This design was run with modified .lib files in place of the original ASAP7 PDK's. Gate delays, capacitances and power were changed (see the excerpt below), so these are not the results of the original ASAP7. The PDK's .lef, .gds and wire RC files are unchanged.

$ cat config.mk
export PLATFORM = asap7
export DESIGN_NAME = console_probe
export DESIGN_NICKNAME = d
export VERILOG_FILES = /design/src/rtl/console_probe.sv
export SDC_FILE = /design/constraint.sdc
export NUM_CORES = 1
export LEC_CHECK = 0
export ABC_AREA = 1
export BC_NLDM_LIB_FILES = /design/modified/asap7sc7p5t_AO_RVT_FF_nldm_211120.lib /design/modified/asap7sc7p5t_INVBUF_RVT_FF_nldm_220122.lib /design/modified/asap7sc7p5t_OA_RVT_FF_nldm_211120.lib /design/modified/asap7sc7p5t_SIMPLE_RVT_FF_nldm_211120.lib /design/modified/asap7sc7p5t_SEQ_RVT_FF_nldm_220123.lib
export BUFFER_PORTS_ARGS = -buffer_cell BUFx2_ASAP7_75t_R
export CORE_MARGIN = 1.2
export CORE_UTILIZATION = 60
export CORNER = BC
export DETAILED_ROUTE_END_ITERATION = 6
export PLACE_DENSITY = 0.91
export SYNTH_ARGS = -nofsm -noshare
export SYNTH_HDL_FRONTEND = slang
export SYNTH_SLANG_ARGS = --single-unit
$ cat constraint.sdc
# times in ps, capacitances in fF
create_clock -name m2 -period 215 [get_ports m2]
set_clock_uncertainty 15 [all_clocks]
set_input_delay 10.75 -clock m2 [delete_from_list [all_inputs] [get_ports m2]]
set_output_delay 10.75 -clock m2 [all_outputs]
set_load 2 [all_outputs]
$ cat src/rtl/console_probe.sv
// Power-on sequencer and famiclone detector, clocked by CPU M2.
// Grounds CIRAM control for a fixed window, then classifies the console from PPU /A13 behaviour.
module console_probe #(
  parameter int INIT_CYCLES = 15,
  parameter int SAMPLES     = 3,
  parameter int MISMATCH_TH = 1,
  parameter int TIMEOUT     = 1023,
  parameter int MCNT_W      = 4
) (
  input  logic              m2,
  input  logic              reset_n,
  input  logic              ppu_rd_in,
  input  logic              ppu_a13_in,
  input  logic              ppu_not_a13_in,
  input  logic              rearm,
  output logic              init_active,
  output logic              detect_done,
  output logic              new_dendy,
  output logic [MCNT_W-1:0] mismatch_cnt
);

  localparam int INIT_W = $clog2(INIT_CYCLES + 1);
  localparam int SMP_W  = $clog2(SAMPLES + 1);
  localparam int TMO_W  = (TIMEOUT > 0) ? $clog2(TIMEOUT + 1) : 1;

  localparam logic [INIT_W-1:0] INIT_LOAD = INIT_W'(INIT_CYCLES);
  localparam logic [SMP_W-1:0]  SMP_LOAD  = SMP_W'(SAMPLES);
  localparam logic [TMO_W-1:0]  TMO_LAST  = TMO_W'(TIMEOUT - 1);
  localparam logic [MCNT_W-1:0] MCNT_MAX  = '1;

  typedef enum logic [1:0] {S_INIT, S_SAMPLE, S_OLD, S_NEW} state_t;

  state_t            state;
  logic [INIT_W-1:0] init_cnt;
  logic [SMP_W-1:0]  lo_cnt, hi_cnt;
  logic [TMO_W-1:0]  tmo_cnt;

  logic              valid, mismatch, complete, timed_out, is_new;
  logic [SMP_W-1:0]  lo_next, hi_next;
  logic [MCNT_W-1:0] mcnt_next;

  // Effect of this edge's sample, so the verdict can include it with no extra cycle.
  // NOTE: every always_comb output gets a default first; a missed path would infer a latch.
  always_comb begin
    valid     = ~ppu_rd_in;
    mismatch  = valid && (ppu_a13_in == ppu_not_a13_in);
    lo_next   = lo_cnt;
    hi_next   = hi_cnt;
    mcnt_next = mismatch_cnt;
    if (mismatch && mismatch_cnt != MCNT_MAX) mcnt_next = mismatch_cnt + 1'b1;
    if (valid && !ppu_a13_in && lo_cnt != '0) lo_next = lo_cnt - 1'b1;
    if (valid &&  ppu_a13_in && hi_cnt != '0) hi_next = hi_cnt - 1'b1;
    complete  = (lo_next == '0) && (hi_next == '0);
    is_new    = 32'(mcnt_next) >= 32'(MISMATCH_TH);
    timed_out = (TIMEOUT != 0) && (tmo_cnt == TMO_LAST);
  end

  // NOTE: state registers use non-blocking assignments only, so every register samples pre-edge values.
  always_ff @(posedge m2 or negedge reset_n) begin
    if (!reset_n) begin
      state        <= S_INIT;
      init_cnt     <= INIT_LOAD;
      lo_cnt       <= SMP_LOAD;
      hi_cnt       <= SMP_LOAD;
      tmo_cnt      <= '0;
      mismatch_cnt <= '0;
      init_active  <= 1'b1;
      detect_done  <= 1'b0;
      new_dendy    <= 1'b0;
    end else begin
      case (state)
        S_INIT: begin
          init_cnt <= init_cnt - 1'b1;
          if (init_cnt == INIT_W'(1)) begin
            state       <= S_SAMPLE;
            init_active <= 1'b0;
          end
        end
        S_SAMPLE, S_OLD, S_NEW: begin
          if (rearm) begin
            // Restart detection; the sample on this edge is thrown away.
            state        <= S_SAMPLE;
            lo_cnt       <= SMP_LOAD;
            hi_cnt       <= SMP_LOAD;
            tmo_cnt      <= '0;
            mismatch_cnt <= '0;
            detect_done  <= 1'b0;
            new_dendy    <= 1'b0;
          end else if (state == S_SAMPLE) begin
            tmo_cnt      <= tmo_cnt + 1'b1;
            lo_cnt       <= lo_next;
            hi_cnt       <= hi_next;
            mismatch_cnt <= mcnt_next;
            if (complete) begin
              state       <= is_new ? S_NEW : S_OLD;
              detect_done <= 1'b1;
              new_dendy   <= is_new;
            end else if (timed_out) begin
              // No verdict in time: assume an old console so CIRAM stays enabled.
              state       <= S_OLD;
              detect_done <= 1'b1;
              new_dendy   <= 1'b0;
            end
          end
        end
        default: begin
          state       <= S_INIT;
          init_cnt    <= INIT_LOAD;
          init_active <= 1'b1;
          detect_done <= 1'b0;
          new_dendy   <= 1'b0;
        end
      endcase
    end
  end

endmodule

$ cat asap7_excerpts/config.mk
# From asap7/config.mk (excerpt)
# The design's config.mk overrides what is set with ?=.
export DONT_USE_CELLS          = *x1p*_ASAP7* *xp*_ASAP7*
export DONT_USE_CELLS          += SDF* ICG*
export MIN_ROUTING_LAYER       ?= M2
export MIN_CLK_ROUTING_LAYER   ?= M4
export MAX_ROUTING_LAYER       ?= M7
$ cat asap7_excerpts/tech.lef
# From asap7/lef/asap7_tech_1x_201209.lef (excerpt)
LAYER M1
  TYPE ROUTING ;
  DIRECTION VERTICAL ;
  PITCH 0.036 ;
  WIDTH 0.018 ;
END M1
LAYER M2
  TYPE ROUTING ;
  DIRECTION HORIZONTAL ;
  WIDTH 0.018 ;
  PITCH 0.045 0.036 ;
END M2
LAYER M3
  TYPE ROUTING ;
  DIRECTION VERTICAL ;
  PITCH 0.036 ;
  WIDTH 0.018 ;
END M3
LAYER M4
  TYPE ROUTING ;
  DIRECTION HORIZONTAL ;
  PITCH 0.048 ;
  WIDTH 0.024 ;
END M4
LAYER M5
  TYPE ROUTING ;
  DIRECTION VERTICAL ;
  PITCH 0.048 ;
  WIDTH 0.024 ;
END M5
LAYER M6
  TYPE ROUTING ;
  DIRECTION HORIZONTAL ;
  PITCH 0.064 ;
  WIDTH 0.032 ;
END M6
LAYER M7
  TYPE ROUTING ;
  DIRECTION VERTICAL ;
  PITCH 0.064 ;
  WIDTH 0.032 ;
  TYPE ROUTING ;
  DIRECTION VERTICAL ;
END M7
# From asap7/lef/asap7sc7p5t_28_R_1x_220121a.lef (excerpt)
SITE asap7sc7p5t
  CLASS CORE ;
  SIZE 0.054 BY 0.270 ;
END asap7sc7p5t
$ cat asap7_excerpts/setRC.tcl
# From asap7/setRC.tcl (excerpt)
# Resistance in kohm and capacitance in fF, per um of wire. Final timing uses extracted values instead.
set_layer_rc -layer M2 -resistance 4.62311E-02 -capacitance 1.84542E-01
set_layer_rc -layer M3 -resistance 3.63251E-02 -capacitance 1.53955E-01
set_layer_rc -layer M4 -resistance 2.03083E-02 -capacitance 1.89434E-01
set_layer_rc -layer M5 -resistance 1.93005E-02 -capacitance 1.71593E-01
set_layer_rc -layer M6 -resistance 1.18619E-02 -capacitance 1.76146E-01
set_layer_rc -layer M7 -resistance 1.25311E-02 -capacitance 1.47030E-01
set_wire_rc -signal -resistance 3.23151E-02 -capacitance 1.73323E-01
set_wire_rc -clock -resistance 5.13971E-02 -capacitance 1.44549E-01
$ cat asap7_excerpts/modified/cells.lib
/* Modified .lib (not the original ASAP7 values) */
/* Excerpt of the modified library that the flow read. It holds, for a selection of cell families,
   the type with the most instances after synthesis of the first run. It also covers part of the
   worst setup path after layout of the first run. Delay tables are given for some arcs of that
   path, cut to the rows and columns near its slews and loads. The other tables are samples, cut to
   their first index points. All files have the units and conditions of the first. Everything else
   is left out. */
/* /design/modified/asap7sc7p5t_AO_RVT_FF_nldm_211120.lib (modified) */
library (asap7sc7p5t_AO_RVT_FF_nldm_211120) {
  delay_model : table_lookup;
  capacitive_load_unit (1,ff);
  leakage_power_unit : "1pW";
  time_unit : "1ps";
  voltage_unit : "1V";
  nom_voltage : 0.77;
  lu_table_template (delay_template_7x7_x1) {
    variable_1 : input_net_transition;
    variable_2 : total_output_net_capacitance;
  }
  cell (AO21x1_ASAP7_75t_R) {
    area : 0.08748;
    leakage_power () {
      value : 53.3098;
    }
    pin (Y) {
      direction : output;
      function : "(A1 * A2) + (B)";
      timing () {
        related_pin : "A1";
        timing_sense : positive_unate;
        timing_type : combinational;
        cell_rise (delay_template_7x7_x1) {
          index_1 ("5, 10, 20");
          index_2 ("0.72, 1.44");
          values ( \
            "12.3055, 14.5756", \
            "13.1817, 15.4555", \
            "14.6324, 16.9478" \
          );
        }
      }
    }
    pin (A1) {
      direction : input;
      capacitance : 0.471206;
      rise_capacitance : 0.471206;
      fall_capacitance : 0.464814;
    }
    pin (A2) {
      direction : input;
      capacitance : 0.481971;
      rise_capacitance : 0.481971;
      fall_capacitance : 0.481841;
    }
    pin (B) {
      direction : input;
      capacitance : 0.482192;
      rise_capacitance : 0.476382;
      fall_capacitance : 0.482192;
    }
  }
}
/* /design/modified/asap7sc7p5t_INVBUF_RVT_FF_nldm_220122.lib (modified) */
library (asap7sc7p5t_INVBUF_RVT_FF_nldm_211120) {
  lu_table_template (delay_template_7x7_x1) {
    variable_1 : input_net_transition;
    variable_2 : total_output_net_capacitance;
  }
  cell (BUFx6f_ASAP7_75t_R) {
    area : 0.1458;
    leakage_power () {
      value : 216.572;
    }
    pin (Y) {
      direction : output;
      function : "A";
      timing () {
        related_pin : "A";
        timing_sense : positive_unate;
        timing_type : combinational;
        cell_rise (delay_template_7x7_x1) {
          index_1 ("5, 10, 20");
          index_2 ("2.88, 5.76, 11.52");
          values ( \
            "8.4965, 9.78751, 12.02", \
            "9.69395, 10.9784, 13.1915", \
            "11.6207, 12.9201, 15.1428" \
          );
        }
      }
    }
    pin (A) {
      direction : input;
      capacitance : 1.34649;
      rise_capacitance : 1.34649;
      fall_capacitance : 1.34292;
    }
  }
  cell (INVx1_ASAP7_75t_R) {
    area : 0.04374;
    leakage_power () {
      value : 17.9389;
    }
    pin (Y) {
      direction : output;
      function : "!A";
    }
    pin (A) {
      direction : input;
      capacitance : 0.533298;
      rise_capacitance : 0.533269;
      fall_capacitance : 0.533298;
    }
  }
  cell (INVx2_ASAP7_75t_R) {
    area : 0.05832;
    pin (Y) {
      direction : output;
      function : "!A";
      timing () {
        related_pin : "A";
        timing_sense : negative_unate;
        timing_type : combinational;
        cell_rise (delay_template_7x7_x1) {
          index_1 ("5, 10");
          index_2 ("1.44, 2.88, 5.76");
          values ( \
            "5.33136, 7.45028, 11.6669", \
            "6.84242, 9.2969, 13.4401" \
          );
        }
      }
    }
    pin (A) {
      direction : input;
      capacitance : 1.02995;
      rise_capacitance : 1.0292;
      fall_capacitance : 1.02995;
    }
  }
}
/* /design/modified/asap7sc7p5t_OA_RVT_FF_nldm_211120.lib (modified) */
library (asap7sc7p5t_OA_RVT_FF_nldm_211120) {
  lu_table_template (delay_template_7x7_x1) {
    variable_1 : input_net_transition;
    variable_2 : total_output_net_capacitance;
  }
  cell (OAI22x1_ASAP7_75t_R) {
    area : 0.1458;
    leakage_power () {
      value : 84.0546;
    }
    pin (Y) {
      direction : output;
      function : "(!A1 * !A2) + (!B1 * !B2)";
      timing () {
        related_pin : "A1";
        timing_sense : negative_unate;
        timing_type : combinational;
        cell_rise (delay_template_7x7_x1) {
          index_1 ("5, 10");
          index_2 ("0.72, 1.44");
          values ( \
            "6.59907, 8.36238", \
            "7.57361, 9.33174" \
          );
        }
      }
    }
    pin (A1) {
      direction : input;
      capacitance : 1.20962;
      rise_capacitance : 1.1931;
      fall_capacitance : 1.20962;
    }
    pin (A2) {
      direction : input;
      capacitance : 1.34854;
      rise_capacitance : 1.34854;
      fall_capacitance : 1.34757;
    }
    pin (B1) {
      direction : input;
      capacitance : 1.11543;
      rise_capacitance : 1.11404;
      fall_capacitance : 1.11543;
    }
    pin (B2) {
      direction : input;
      capacitance : 1.26175;
      rise_capacitance : 1.26175;
      fall_capacitance : 1.24514;
    }
  }
}
/* /design/modified/asap7sc7p5t_SIMPLE_RVT_FF_nldm_211120.lib (modified) */
library (asap7sc7p5t_SIMPLE_RVT_FF_nldm_250407) {
  lu_table_template (delay_template_7x7) {
    variable_1 : input_net_transition;
    variable_2 : total_output_net_capacitance;
  }
  power_lut_template (power_template_7x7) {
    variable_1 : input_transition_time;
    variable_2 : total_output_net_capacitance;
  }
  cell (AND3x1_ASAP7_75t_R) {
    area : 0.08748;
    cell_leakage_power : 27.7274;
    leakage_power () {
      value : 27.7274;
    }
    pin (Y) {
      direction : output;
      function : "(A * B * C)";
      timing () {
        related_pin : "A";
        timing_sense : positive_unate;
        timing_type : combinational;
        cell_rise (delay_template_7x7) {
          index_1 ("5, 10, 20");
          index_2 ("0.72, 1.44, 2.88");
          values ( \
            "12.1861, 14.1667, 17.5486", \
            "13.1577, 15.1272, 18.5039", \
            "15.0834, 17.0633, 20.4506" \
          );
        }
      }
    }
    pin (A) {
      direction : input;
      capacitance : 0.56839;
      rise_capacitance : 0.567607;
      fall_capacitance : 0.56839;
    }
    pin (B) {
      direction : input;
      capacitance : 0.532829;
      rise_capacitance : 0.532829;
      fall_capacitance : 0.52311;
    }
    pin (C) {
      direction : input;
      capacitance : 0.561513;
      rise_capacitance : 0.561513;
      fall_capacitance : 0.551126;
    }
  }
  cell (NAND2x1_ASAP7_75t_R) {
    area : 0.08748;
    cell_leakage_power : 55.4973;
    leakage_power () {
      value : 55.4973;
    }
    pin (Y) {
      direction : output;
      function : "(!A) + (!B)";
      timing () {
        related_pin : "B";
        timing_sense : negative_unate;
        timing_type : combinational;
        cell_fall (delay_template_7x7) {
          index_1 ("5, 10, 20");
          index_2 ("0.72, 1.44, 2.88");
          values ( \
            "3.45414, 4.49456, 6.50542", \
            "4.22593, 5.47186, 7.52515", \
            "5.118, 6.7719, 9.40018" \
          );
        }
      }
      internal_power () {
        related_pin : "B";
        rise_power (power_template_7x7) {
          index_1 ("5, 10, 20");
          index_2 ("0.72, 1.44, 2.88");
          values ( \
            "0.261582, 0.285994, 0.30833", \
            "0.238578, 0.259758, 0.284393", \
            "0.230446, 0.243116, 0.260114" \
          );
        }
      }
    }
    pin (A) {
      direction : input;
      capacitance : 0.884764;
      rise_capacitance : 0.884764;
      fall_capacitance : 0.857154;
    }
    pin (B) {
      direction : input;
      capacitance : 0.886051;
      rise_capacitance : 0.884731;
      fall_capacitance : 0.886051;
    }
  }
  cell (NOR2x1_ASAP7_75t_R) {
    area : 0.08748;
    cell_leakage_power : 31.1936;
    leakage_power () {
      value : 31.1936;
    }
    pin (Y) {
      direction : output;
      function : "(!A * !B)";
      timing () {
        related_pin : "A";
        timing_sense : negative_unate;
        timing_type : combinational;
        cell_rise (delay_template_7x7) {
          index_1 ("40, 80, 160");
          index_2 ("0.72, 1.44, 2.88");
          values ( \
            "7.32883, 9.12262, 12.219", \
            "8.86885, 11.2681, 15.2048", \
            "10.599, 13.8412, 19.0881" \
          );
        }
        cell_fall (delay_template_7x7) {
          index_1 ("5, 10, 20");
          index_2 ("0.72, 1.44, 2.88, 5.76");
          values ( \
            "4.31925, 5.42556, 7.56053, 11.7478", \
            "5.25425, 6.37149, 8.51917, 12.724", \
            "6.67647, 8.09274, 10.468, 14.6986" \
          );
        }
      }
      timing () {
        related_pin : "B";
        timing_sense : negative_unate;
        timing_type : combinational;
        cell_rise (delay_template_7x7) {
          index_1 ("5, 10, 20");
          index_2 ("0.72, 1.44, 2.88");
          values ( \
            "3.70328, 4.91994, 7.26646", \
            "4.55746, 5.84666, 8.21233", \
            "5.65362, 7.37955, 10.1484" \
          );
        }
      }
      internal_power () {
        related_pin : "B";
        rise_power (power_template_7x7) {
          index_1 ("5, 10");
          index_2 ("0.72, 1.44");
          values ( \
            "0.571121, 0.58432", \
            "0.556447, 0.567393" \
          );
        }
      }
    }
    pin (A) {
      direction : input;
      capacitance : 0.871552;
      rise_capacitance : 0.8422;
      fall_capacitance : 0.871552;
    }
    pin (B) {
      direction : input;
      capacitance : 0.883352;
      rise_capacitance : 0.883352;
      fall_capacitance : 0.881784;
    }
  }
  cell (OR4x1_ASAP7_75t_R) {
    area : 0.10206;
    cell_leakage_power : 47.8031;
    leakage_power () {
      value : 47.8031;
    }
    pin (Y) {
      direction : output;
      function : "(A) + (B) + (C) + (D)";
      timing () {
        related_pin : "A";
        timing_sense : positive_unate;
        timing_type : combinational;
        cell_rise (delay_template_7x7) {
          index_1 ("5, 10, 20");
          index_2 ("0.72, 1.44, 2.88");
          values ( \
            "8.76012, 10.5688, 13.961", \
            "10.0118, 11.8227, 15.2247", \
            "11.7372, 13.5842, 17.0152" \
          );
        }
      }
    }
    pin (A) {
      direction : input;
      capacitance : 0.610945;
      rise_capacitance : 0.610945;
      fall_capacitance : 0.609503;
    }
    pin (B) {
      direction : input;
      capacitance : 0.57069;
      rise_capacitance : 0.559994;
      fall_capacitance : 0.57069;
    }
    pin (C) {
      direction : input;
      capacitance : 0.569471;
      rise_capacitance : 0.557689;
      fall_capacitance : 0.569471;
    }
    pin (D) {
      direction : input;
      capacitance : 0.586312;
      rise_capacitance : 0.573503;
      fall_capacitance : 0.586312;
    }
  }
  cell (TIEHIx1_ASAP7_75t_R) {
    area : 0.04374;
    cell_leakage_power : 0.648635;
    leakage_power () {
      value : 0.648635;
    }
    pin (H) {
      direction : output;
      function : "1";
    }
  }
  cell (XOR2x2_ASAP7_75t_R) {
    area : 0.16038;
    cell_leakage_power : 72.5512;
    leakage_power () {
      value : 72.5512;
    }
    pin (Y) {
      direction : output;
      function : "(A * !B) + (!A * B)";
      timing () {
        related_pin : "A";
        timing_sense : non_unate;
        timing_type : combinational;
        cell_rise (delay_template_7x7) {
          index_1 ("5, 10");
          index_2 ("1.44, 2.88, 5.76");
          values ( \
            "14.552, 16.1806, 18.953", \
            "15.4763, 17.1075, 19.8794" \
          );
        }
      }
    }
    pin (A) {
      direction : input;
      capacitance : 0.836494;
      rise_capacitance : 0.771724;
      fall_capacitance : 0.836494;
    }
    pin (B) {
      direction : input;
      capacitance : 0.908662;
      rise_capacitance : 0.908662;
      fall_capacitance : 0.903168;
    }
  }
}
/* /design/modified/asap7sc7p5t_SEQ_RVT_FF_nldm_220123.lib (modified) */
library (asap7sc7p5t_SEQ_RVT_FF_nldm_220123) {
  lu_table_template (delay_template_7x7) {
    variable_1 : input_net_transition;
    variable_2 : total_output_net_capacitance;
  }
  power_lut_template (passive_power_template_7x1) {
    variable_1 : input_transition_time;
  }
  cell (DFFASRHQNx1_ASAP7_75t_R) {
    area : 0.37908;
    leakage_power () {
      value : 83.8952;
    }
    pin (QN) {
      direction : output;
      function : "IQN";
      timing () {
        related_pin : "CLK";
        timing_sense : non_unate;
        timing_type : rising_edge;
        cell_fall (delay_template_7x7) {
          index_1 ("20, 40, 80");
          index_2 ("1.44, 2.88, 5.76");
          values ( \
            "48.3558, 55.187, 65.5884", \
            "52.8344, 59.6556, 70.0654", \
            "58.7832, 65.6084, 76.0134" \
          );
        }
      }
    }
    pin (CLK) {
      direction : input;
      capacitance : 0.412585;
      rise_capacitance : 0.412585;
      fall_capacitance : 0.412426;
      internal_power () {
        when : "(!D * !RESETN * !SETN * !QN)";
        rise_power (passive_power_template_7x1) {
          index_1 ("5, 10, 20");
          values ( \
            "0.26091, 0.257135, 0.253478" \
          );
        }
      }
    }
    pin (D) {
      direction : input;
      capacitance : 0.511212;
      rise_capacitance : 0.511212;
      fall_capacitance : 0.508819;
    }
    pin (RESETN) {
      direction : input;
      capacitance : 0.658385;
      rise_capacitance : 0.658385;
      fall_capacitance : 0.656248;
    }
    pin (SETN) {
      direction : input;
      capacitance : 0.954857;
      rise_capacitance : 0.95293;
      fall_capacitance : 0.954857;
    }
    ff (IQN,IQNN) {
      clear : "!SETN";
      clocked_on : "CLK";
      next_state : "!D";
      preset : "!RESETN";
    }
  }
}
# results with the modified .lib
## Use of the excerpt's cells after synthesis of the first run

Instances and area:

| cell type | count | total area (µm²) |
|---|---|---|
| NOR2x1 | 37 | 3.237 |
| DFFASRHQNx1 | 27 | 10.235 |
| NAND2x1 | 27 | 2.362 |
| INVx1 | 20 | 0.875 |
| AND3x1 | 11 | 0.962 |
| XOR2x2 | 7 | 1.123 |
| AO21x1 | 7 | 0.612 |
| INVx2 | 6 | 0.350 |
| OAI22x1 | 2 | 0.292 |
| BUFx6f | 1 | 0.146 |
| OR4x1 | 1 | 0.102 |
| TIEHIx1 | 1 | 0.044 |
| other types (15) | 33 | 4.243 |
| total | 180 | 24.582 |

## Worst setup path after layout of the first run, arc by arc

With extracted wires. A load is pins plus wire; the timer also models wire resistance, so a delay can differ from the table's value at that load.

| start of the path | value |
|---|---|
| path kind | reg-to-reg |
| launch clock arrival | 25.9 ps |

Arcs:

| cell type | arc | edges | input wire delay (ps) | slew at the input (ps) | fanout | load capacitance (fF) | cell delay (ps) | arrival at the output (ps) |
|---|---|---|---|---|---|---|---|---|
| DFFASRHQNx1 | CLK -> QN | rise -> fall | 0.0 | 21.1 | 5 | 5.10 | 63.2 | 89.1 |
| NOR2x1 | A -> Y | fall -> rise | 0.5 | 42.5 | 1 | 0.96 | 8.0 | 97.6 |
| NAND2x1 | B -> Y | rise -> fall | 0.1 | 8.7 | 2 | 2.04 | 6.0 | 103.7 |
| INVx2 | A -> Y | fall -> rise | 0.1 | 8.9 | 3 | 3.22 | 9.3 | 113.1 |
| NOR2x1 | A -> Y | rise -> fall | 0.1 | 12.9 | 3 | 2.86 | 9.0 | 122.1 |
| NOR2x1 | B -> Y | fall -> rise | 0.2 | 12.1 | 2 | 2.04 | 7.1 | 129.5 |
| NOR2x1 | B -> Y | rise -> fall | 0.1 | 12.7 | 2 | 2.27 | 7.3 | 136.9 |
| NAND2x1 | B -> Y | fall -> rise | 0.1 | 10.0 | 1 | 0.90 | 5.6 | 142.6 |
| NOR2x1 | A -> Y | rise -> fall | 0.1 | 7.4 | 1 | 0.93 | 5.1 | 147.8 |
| NOR2x1 | B -> Y | fall -> rise | 0.1 | 5.7 | 1 | 0.94 | 4.2 | 152.0 |
| NOR2x1 | B -> Y | rise -> fall | 0.1 | 5.6 | 1 | 0.91 | 4.0 | 156.0 |
| NOR2x1 | B -> Y | fall -> rise | 0.0 | 7.2 | 1 | 0.71 | 4.1 | 160.1 |

| at the end point | value |
|---|---|
| arrival | 160.2 ps |
| required time | 215.1 ps |
| setup slack | 54.9 ps |

# results with the modified .lib
==> impl_metrics.csv, run 1 <==
group,metric,value,unit
synthesis,ys.warnings.count,1,
synthesis,yosys.area.top_type,"DFFASRHQNx1",
layout,layout-drive-gt1-share,25.7,%
synthesis,netlist_top_cells_area,"DFFASRHQNx1 (42%), NOR2x1 (13%), NAND2x1 (9.6%), XOR2x2 (4.6%), AND3x1 (3.9%)",
timing,worst_slack,54.9,ps
timing,maxSlewViolCount,0,
detailed_routing,wl_m4,25,um
layout,syn2layout_area_growth,18.9,%
floorplanning,ioPinCount,13,
setup_path,endpoint_kind,"flip-flop",
timing,tightest_slew,64.7,ps
placed_design,place_congestion,0.481,
floorplanning,die_area,77.4,um^2
floorplanning,start_util,62.7,%
synthesis,syn_inst,180,
synthesis,yosysMostFrequentCell,"NOR2x1",
placed_design,place_ws,56.8,ps
timing,final.period_utilization,74.5,%
cts,clkSlewWorstSetupHoldPaths,21,ps
cts,numClockSinks,27,
detailed_routing,wl_m3,207,um
grt,grt_max_degree,28,
timing,max-slew-margin-rel,79.8,%
grt,track_usage,6.60,%
cts,cts_resized,0,
floorplanning,core-area,39.2,um^2
detailed_routing,wirelength,387,um
timing,hold_viol,0,
synthesis,async_flop_share,100,%
layout,final_cells,283,
power,p_leak,8.48,nW
timing,period_needed,160,ps
floorplanning,dieWidth,8.80,um
timing,final.setup.tns,0,ps
timing,fmax,6250,MHz
synthesis,ys.flop_type,"DFFASRHQNx1",
detailed_routing,postRouteAntennaNets,0,
cts,cts_tree,"done",
grt,grt-ovfl-total,0,
cts,clockBufferDepth,2,
floorplanning,rows,23,
hold_path,hold_depth,5,
layout,final_nets,244,
detailed_routing,dr.pass1.iters,2,
synthesis,synth_seq_cells,27,
layout,n_fill_cell,194,
detailed_routing,routed_via_density,5.66,
synthesis,seq_area_frac_synth,41.6,%
synthesis,yosysUniqueCellTypes,27,
cts,hold_buffers,16,
cts,cts_buffers,3,
setup_path,crit_type,"flip-flop to flip-flop",
hold_path,hold_path.class,"input pin to flip-flop",
job,maxCapViolCount,0,
detailed_routing,drt-wirelength-per-cell,1.37,um
detailed_routing,drtIter0Drc,29,
placed_design,place_hpwl,293,um
setup_path,cp-start-kind,"flip-flop",
detailed_routing,via_count,1603,
timing,finalSetupViolCount,0,
detailed_routing,m2Wirelength,137,um
setup_path,worstPathArrival,160,ps
placed_design,dpl_cell_area,27.8,um^2
setup_path,cp.required,215,ps
status,status,"finished, final reports clean",
timing,rsz0062_at_grt,"no",
cts,clk_latency,27,ps
grt,grt_pass1_wl,658,um
setup_path,r2r_cells,11,
layout,antennaDiodeCount,0,
power,ir_drop,6.26,mV
grt,grt_pass1_vias,1568,
placed_design,portBuffers,12,
synthesis,netlist.area_leader.share,41.6,%
cts,h-tree-depth,1,
placed_design,dp_cells,263,
cts,clockRootBuffer,"BUFx2",
detailed_routing,route.detailed.drc,0,
synthesis,synthTopCellsByCount,"NOR2x1 (37), DFFASRHQNx1 (27), NAND2x1 (27)",
setup_path,critPathMaxFanout,5,
synthesis,syn_area_per_cell,0.137,um^2
cts,cts_setup_buffers,0,
layout,fin_area,29.2,um^2
floorplanning,fp.dieH,8.80,um
power,p_total,0.588,mW
synthesis,syn_area,24.6,um^2
power,powerDensity,20100,nW/um^2
-- power by group --
group | internal, mW | switching (mW)
sequential | 0.165 | 0.0392
clock | 0.0276 | 0.0473
combinational | 0.156 | 0.154
total | 0.348 | 0.240
-- flip-flops by register name, summed over array words and instances (netlist names) --
register	count
init_active	1
tmo_cnt	10
mismatch_cnt	4
detect_done	1
hi_cnt	2
init_cnt	4
new_dendy	1
lo_cnt	2
state	2
-- layer usage --
layer	vias to the layer above	global-route usage, %	part of all wire, %
M4	15	1.33	6.5
M2	884	13.5	35
M7	-	0	0
M3	63	14.5	53
M5	0	2.67	4.1
M1	641	-	-
M6	0	0	0
-- layout by cell type, fill, tap and decap left out --
cell type,Yosys,routed
AOI211x1,1,1
OR2x2,1,1
AOI21x1,3,3
INVx6,1,1
NAND2x2,2,2
OAI21x1,2,2
TIEHIx1,1,27
BUFx2,0,31
AO21x2,1,1
OA21x2,1,1
NOR3x1,5,5
INVx1,20,21
AND2x2,4,4
OAI22x1,2,2
XNOR2x2,5,5
NAND2x1,27,27
NAND3x1,2,2
INVx2,6,6
NOR2x1,37,37
XOR2x2,7,7
INVx3,2,2
AO22x1,2,2
AO21x1,7,7
AND3x1,11,11
AND4x1,1,1
OR4x1,1,1
DFFASRHQNx1,27,27
-- area by class of cell --
| type | instances | area, um^2 | area share (%) |
|---|---|---|---|
| clock inverter | 1 | 0.0437 | 0.150 |
| sequential | 27 | 10.2 | 35.0 |
| clock buffer | 3 | 0.219 | 0.749 |
| multi-input combinational | 122 | 12.7 | 43.4 |
| timing repair buffer | 28 | 2.04 | 6.99 |
| tie | 27 | 1.18 | 4.04 |
| inverter | 29 | 1.49 | 5.09 |
| tap | 46 | 1.34 | 4.59 |
-- logic make-up (layout without fill, tap and decap cells) --
logic type | after synthesis | in the layout | synth area share [%]
and+or+nand+nor | 91 | 91 | 35.1
buffers and inverters | 30 | 61 | 6.64
DFF | 27 | 27 | 41.6
AOI/OAI and AO/OA | 19 | 19 | 8.66
xor gates and xnor gates | 12 | 12 | 7.83
other | 1 | 27 | 0.178
-- final timing paths --
check / startpoint / to / slack, ps
setup / recovery: mismatch_cnt[2] / state[0] / 55
hold / removal: ppu_a13_in / hi_cnt[1] / 1
setup reg to reg: mismatch_cnt[2] / state[0] / 55
hold reg to reg: init_active / init_active / 22
max in group asynchronous: reset_n / hi_cnt[1] / 144
min in group asynchronous: reset_n / tmo_cnt[7] / 3
-- through the flow --
step                utilization (%)  hold WS [ps]
floorplan                         -         -32.1
global placement               70.8        -0.501
detailed placement             70.8       -0.0611
CTS                            74.5          1.10
global route                   74.5          1.70
finish                         74.5          1.36
-- critical path, cell delays in order (launching register included) --
cell and delay (ps):
DFFASRHQNx1 63, NOR2x1 8, NAND2x1 6, INVx2 9
NOR2x1 9, NOR2x1 7, NOR2x1 7, NAND2x1 6
NOR2x1 5, NOR2x1 4, NOR2x1 4, NOR2x1 4
Note: power is estimated with default switching activity, not from simulation.
==> run 2, diff against run 1 <==
==> constraint.sdc (replaced) <==
# times in ps, capacitances in fF
create_clock -name m2 -period 153 [get_ports m2]
set_clock_uncertainty 15 [all_clocks]
set_input_delay 7.65 -clock m2 [delete_from_list [all_inputs] [get_ports m2]]
set_output_delay 7.65 -clock m2 [all_outputs]
set_load 2 [all_outputs]
# results with the modified .lib
==> impl_metrics.csv, run 2 (synthesized netlist as in run 1, its figures left out) <==
group,metric,value,unit
timing,max-slew-margin-rel,80.6,%
placed_design,place_congestion,0.479,
layout,final_nets,254,
floorplanning,core-area,39.2,um^2
detailed_routing,drtIter0Drc,20,
layout,regMostFlops,"tmo_cnt",
cts,clkSlewWorstSetupHoldPaths,22,ps
layout,utilization,77.1,%
detailed_routing,dr.pass1.iters,3,
placed_design,dp_cells,272,
setup_path,rr_endpoint,"state[0]",
timing,hold_viol,0,
layout,reg_top3,"tmo_cnt: 10 flops, init_cnt: 4 flops, mismatch_cnt: 4 flops",
detailed_routing,wirelength,402,um
cts,clockRootBuffer,"BUFx2",
timing,final.setup.tns,0,ps
cts,clk_latency,28,ps
setup_path,critPathMaxFanout,3,
placed_design,place_hpwl,296,um
cts,cts_buffers,3,
cts,cts_tree,"done",
layout,largest_reg_flops,10,
hold_path,hp-start,"ppu_not_a13_in",
setup_path,crit_type,"flip-flop to flip-flop",
power,ir_drop,8.75,mV
detailed_routing,top_layer,"M5",
grt,track_usage,6.64,%
layout,fin_area,30.2,um^2
floorplanning,start_util,62.7,%
timing,finalSetupViolCount,0,
layout,syn2layout_area_growth,23.0,%
detailed_routing,m2Wirelength,150,um
timing,final.period_utilization,99.1,%
detailed_routing,wl_m4,33,um
detailed_routing,wl_m3,207,um
layout,antennaDiodeCount,0,
floorplanning,die_area,77.4,um^2
grt,grt_pass1_wl,673,um
setup_path,worstPathArrival,152,ps
floorplanning,rows,23,
cts,clockBufferDepth,2,
placed_design,portBuffers,12,
setup_path,endpoint_kind,"flip-flop",
layout,layout-drive-gt1-share,30.0,%
grt,grt_pass1_vias,1555,
hold_path,hold_depth,7,
setup_path,reg2reg_slack,1,ps
setup_path,cp-start-kind,"flip-flop",
grt,grt-ovfl-total,0,
grt,grt_max_degree,28,
layout,final_cells,293,
setup_path,rr_startpoint,"mismatch_cnt[1]",
layout,final_common_cell,"NOR2x1",
hold_path,hold_path.class,"input pin to flip-flop",
cts,h-tree-depth,1,
timing,maxSlewViolCount,0,
cts,numClockSinks,27,
power,powerDensity,29500,nW/um^2
hold_path,hold_path_end,"mismatch_cnt[3]",
timing,period_needed,152,ps
power,p_leak,9.54,nW
timing,fmax,6590,MHz
floorplanning,dieWidth,8.80,um
detailed_routing,route.detailed.drc,0,
layout,final_cell_mix,"NOR2x1 (37), BUFx2 (29), DFFASRHQNx1 (27), TIEHIx1 (27), NAND2x1 (26)",
job,maxCapViolCount,0,
floorplanning,ioPinCount,13,
detailed_routing,drt-wirelength-per-cell,1.37,um
floorplanning,fp.dieH,8.80,um
detailed_routing,postRouteAntennaNets,0,
detailed_routing,via_count,1654,
timing,rsz0062_at_grt,"yes",
status,status,"finished, final reports clean",
power,p_total,0.892,mW
detailed_routing,routed_via_density,5.65,
timing,tightest_slew,61.9,ps
setup_path,r2r_cells,11,
placed_design,dpl_cell_area,28.6,um^2
setup_path,cp.required,154,ps
run 2: power breakdown:
group / switching (mW) / internal (mW) / leakage (nW)
registers: 0.0476 / 0.232 / 1.31
logic: 0.235 / 0.263 / 8.09
clock network: 0.0733 / 0.0413 / 0.144
run 2: routing by layer:
metal / up-vias / track usage, %
M1: 661 / -
M2: 906 / 15.0
M3: 72 / 14.2
M4: 15 / 1.23
M5: 0 / 1.72
M6: 0 / 0
M7: - / 0
run 2: worst max-delay path: stages, from the launching register on:
cell	delay, ps
DFFASRHQNx1	51
NOR2x1	10
NAND2x1	10
INVx2	7
BUFx3	11
NOR3x1	6
NOR2x1	6
NAND2x1	6
NOR2x1	5
NOR2x1	4
NOR2x1	4
NOR2x1	4
run 2: stage by stage:
stage / hold slack, ps / setup WS [ps]
floorplan: -35.2 / -0.858
global placement: -3.27 / 2.92
detailed placement: -2.74 / 1.66
CTS: 1.16 / 0.939
global route: 3.43 / -3.43
finish: 2.43 / 1.37
run 2: how the worst max path moves through the flow:
| stage | from | end | slack [ps] | cells after the start |
|---|---|---|---|---|
| after floorplan | mismatch_cnt[2] | state[0] | -0.9 | 11 |
| after global placement | mismatch_cnt[2] | state[0] | 3 | 11 |
| after detailed placement | mismatch_cnt[2] | state[0] | 2 | 11 |
| after CTS | state[1] | state[0] | 0.9 | 7 |
| after global routing | mismatch_cnt[2] | state[0] | -3 | 11 |
| final | mismatch_cnt[1] | state[0] | 1 | 11 |
run 2: layout make-up:
class / instances / area [um^2]
tap: 46 / 1.34
clock buffer: 3 / 0.219
fill: 191 / 9.00
inverter: 29 / 1.49
sequential: 27 / 10.2
multi-input combinational: 122 / 12.7
timing repair buffer: 38 / 2.95
clock inverter: 1 / 0.0875
tie: 27 / 1.18
run 2: timing repair:
item                                    4_1_cts  5_1_grt
endpoints found under the hold margin        47        0
setup buffers                                 1        2
gates resized for setup                       0        2
endpoints found under the setup margin        1        8
hold buffers                                 14        0
pin swaps                                     0        3
==> run 3, diff against run 2 <==
==> config.mk (replaced) <==
export PLATFORM = asap7
export DESIGN_NAME = console_probe
export DESIGN_NICKNAME = d
export VERILOG_FILES = /design/src/rtl/console_probe.sv
export SDC_FILE = /design/constraint.sdc
export NUM_CORES = 1
export LEC_CHECK = 0
export BC_NLDM_LIB_FILES = /design/modified/asap7sc7p5t_AO_RVT_FF_nldm_211120.lib /design/modified/asap7sc7p5t_INVBUF_RVT_FF_nldm_220122.lib /design/modified/asap7sc7p5t_OA_RVT_FF_nldm_211120.lib /design/modified/asap7sc7p5t_SIMPLE_RVT_FF_nldm_211120.lib /design/modified/asap7sc7p5t_SEQ_RVT_FF_nldm_220123.lib
export BUFFER_PORTS_ARGS = -buffer_cell BUFx2_ASAP7_75t_R
export CORE_MARGIN = 0.75
export CORE_UTILIZATION = 59
export CORNER = BC
export DETAILED_ROUTE_END_ITERATION = 6
export PLACE_DENSITY = 0.9
export SYNTH_ARGS = -nofsm -noshare
export SYNTH_HDL_FRONTEND = slang
export SYNTH_SLANG_ARGS = --single-unit
# results with the modified .lib
==> impl_metrics.csv, run 3 <==
group,metric,value,unit
status,status,"finished, violations left",
status,violations,"negative setup slack",
grt,grt_pass1_wl,795,um
layout,regMostFlops,"tmo_cnt",
layout,syn2layout_area_growth,37.6,%
floorplanning,ioPinCount,13,
floorplanning,start_util,60.5,%
layout,final_cells,287,
synthesis,synth_seq_cells,27,
cts,clk_latency,28,ps
detailed_routing,route.detailed.drc,0,
cts,clockRootBuffer,"BUFx2",
setup_path,crit_path_start,"tmo_cnt[0]",
layout,layout-drive-gt1-share,39.5,%
detailed_routing,via_count,1837,
cts,numClockSinks,27,
placed_design,portBuffers,12,
floorplanning,dieWidth,7.54,um
synthesis,seq_area_frac_synth,47.5,%
layout,fin_area,29.7,um^2
timing,finalSetupViolCount,14,
grt,grt_pass1_vias,1742,
synthesis,netlist_top_cells_area,"DFFASRHQNx1 (47%), AND3x1 (4.9%), AO21x1 (4.9%), OAI21x1 (4.9%), NAND2x1 (4.5%)",
setup_path,worstPathArrival,166,ps
setup_path,cp.required,152,ps
hold_path,hp-start,"rearm",
setup_path,crit_type,"flip-flop to flip-flop",
timing,final.setup.tns,-120,ps
floorplanning,core-area,35.6,um^2
layout,final_cell_mix,"BUFx2 (36), BUFx3 (34), DFFASRHQNx1 (27), TIEHIx1 (27), INVx1 (17)",
timing,worst_slack,-14.1,ps
placed_design,dp_cells,255,
job,maxCapViolCount,0,
cts,h-tree-depth,1,
detailed_routing,postRouteAntennaNets,0,
timing,final.period_utilization,109,%
synthesis,syn_inst,149,
layout,antennaDiodeCount,0,
layout,reg_top3,"tmo_cnt: 10 flops, init_cnt: 4 flops, mismatch_cnt: 4 flops",
hold_path,hold_depth,6,
synthesis,synth_compound_area_share,18.3,%
cts,cts_tree,"done",
detailed_routing,drtIter0Drc,51,
power,p_total,0.466,mW
placed_design,place_congestion,0.503,
cts,cts_buffers,3,
layout,largest_reg_flops,10,
synthesis,netlist.area_leader.share,47.5,%
detailed_routing,wirelength,499,um
layout,final_nets,250,
setup_path,endpoint_kind,"flip-flop",
timing,maxSlewViolCount,0,
layout,utilization,83.3,%
detailed_routing,routed_via_density,6.40,
setup_path,rr_startpoint,"tmo_cnt[0]",
floorplanning,rows,22,
floorplanning,fp.dieH,7.54,um
synthesis,synth_comb_area_leader,"simple AND/OR/NAND/NOR gates",
timing,tightest_slew,64.8,ps
detailed_routing,dr.pass1.iters,2,
timing,hold_viol,0,
floorplanning,die_area,56.9,um^2
synthesis,async_flop_share,100,%
synthesis,synthXorXnorAreaFrac,4.47,%
layout,final_common_cell,"BUFx2",
synthesis,yosysMostFrequentCell,"DFFASRHQNx1",
setup_path,cp-start-kind,"flip-flop",
power,powerDensity,15700,nW/um^2
placed_design,place_ws,-8.75,ps
synthesis,ys.flop_type,"DFFASRHQNx1",
timing,max-slew-margin-rel,79.7,%
detailed_routing,drt-wirelength-per-cell,1.74,um
setup_path,r2r_cells,4,
synthesis,syn_area_per_cell,0.145,um^2
grt,grt_max_degree,28,
timing,holdWs,1.43,ps
synthesis,yosys.area.top_type,"DFFASRHQNx1",
synthesis,syn_area,21.5,um^2
power,p_leak,11.0,nW
cts,clockBufferDepth,2,
placed_design,place_hpwl,344,um
placed_design,dpl_cell_area,27.0,um^2
setup_path,critPathMaxFanout,4,
synthesis,synth_simple_gate_area_share,24.6,%
cts,clkSlewWorstSetupHoldPaths,23,ps
synthesis,synthTopCellsByCount,"DFFASRHQNx1 (27), INVx1 (19), AND3x1 (12), AO21x1 (12)",
hold_path,hold_path.class,"input pin to flip-flop",
synthesis,ys.warnings.count,1,
timing,period_needed,167,ps
synthesis,yosys.area_share.adder,0,%
grt,grt-ovfl-total,0,
grt,track_usage,11.6,%
power,ir_drop,7.04,mV
timing,fmax,5990,MHz
synthesis,yosysUniqueCellTypes,27,
timing,rsz0062_at_grt,"yes",
-- run 3: changes by cell type after synthesis, moves of 4 or more --
cell and change:
NOR2x1 -32, INVx2 -6, NOR3x1 -4, NAND2x1 -16, OAI21x1 +7, OR3x1 +11, AO21x1 +5, OA21x2 +4
OR4x1 +5, XOR2x2 -4
-- run 3: metal layers --
metal,part of all wire [%],up-vias,routed length (um),global-route usage (%)
M3,57,155,283,27.3
M1,-,673,-,-
M5,3.0,0,15,4.40
M4,11,17,54,2.56
M7,0,-,0,0
M2,29,992,145,21.6
M6,0,0,0,0
-- run 3: timing repair --
action | in CTS | in global routing
setup buffers | 4 | 2
pin swaps | 11 | 2
resized for setup | 3 | 2
setup endpoints to repair | 14 | 15
hold endpoints to repair | 45 | 0
hold buffers | 22 | 0
cloned | 0 | 0
-- run 3: power by group --
group          switching (mW)  internal, mW  total [mW]
combinational          0.0668        0.0893       0.156
sequential             0.0133         0.156       0.169
clock                  0.0726        0.0683       0.141
total                   0.153         0.313       0.466
-- run 3: cells by family after synthesis --
kind of cell / after synthesis
other: 1
buffers and inverters: 22
AO/OA/AOI/OAI: 35
flip-flops: 27
XOR/XNOR: 6
AND/OR/NAND/NOR: 58
-- run 3: layout make-up --
class	count	area, um^2
Sequential cell	27	10.2
Tap cell	44	1.28
Clock buffer	4	0.365
Fill cell	142	5.95
Timing Repair Buffer	67	5.38
Inverter	19	0.860
Tie cell	27	1.18
Multi-Input combinational cell	99	10.4
-- run 3: worst paths after layout --
check / to / slack [ps]
setup / recovery: tmo_cnt[7] / -14
hold / removal: state[1] / 1
setup reg to reg: tmo_cnt[7] / -14
hold reg to reg: init_active / 23
max in group asynchronous: init_cnt[2] / 79
min in group asynchronous: tmo_cnt[9] / 5
-- run 3: critical path: stages, from the launching register on --
cell and delay (ps):
DFFASRHQNx1 58, OR3x1 23, OR3x1 22, OR3x1 21, AOI221x1 12
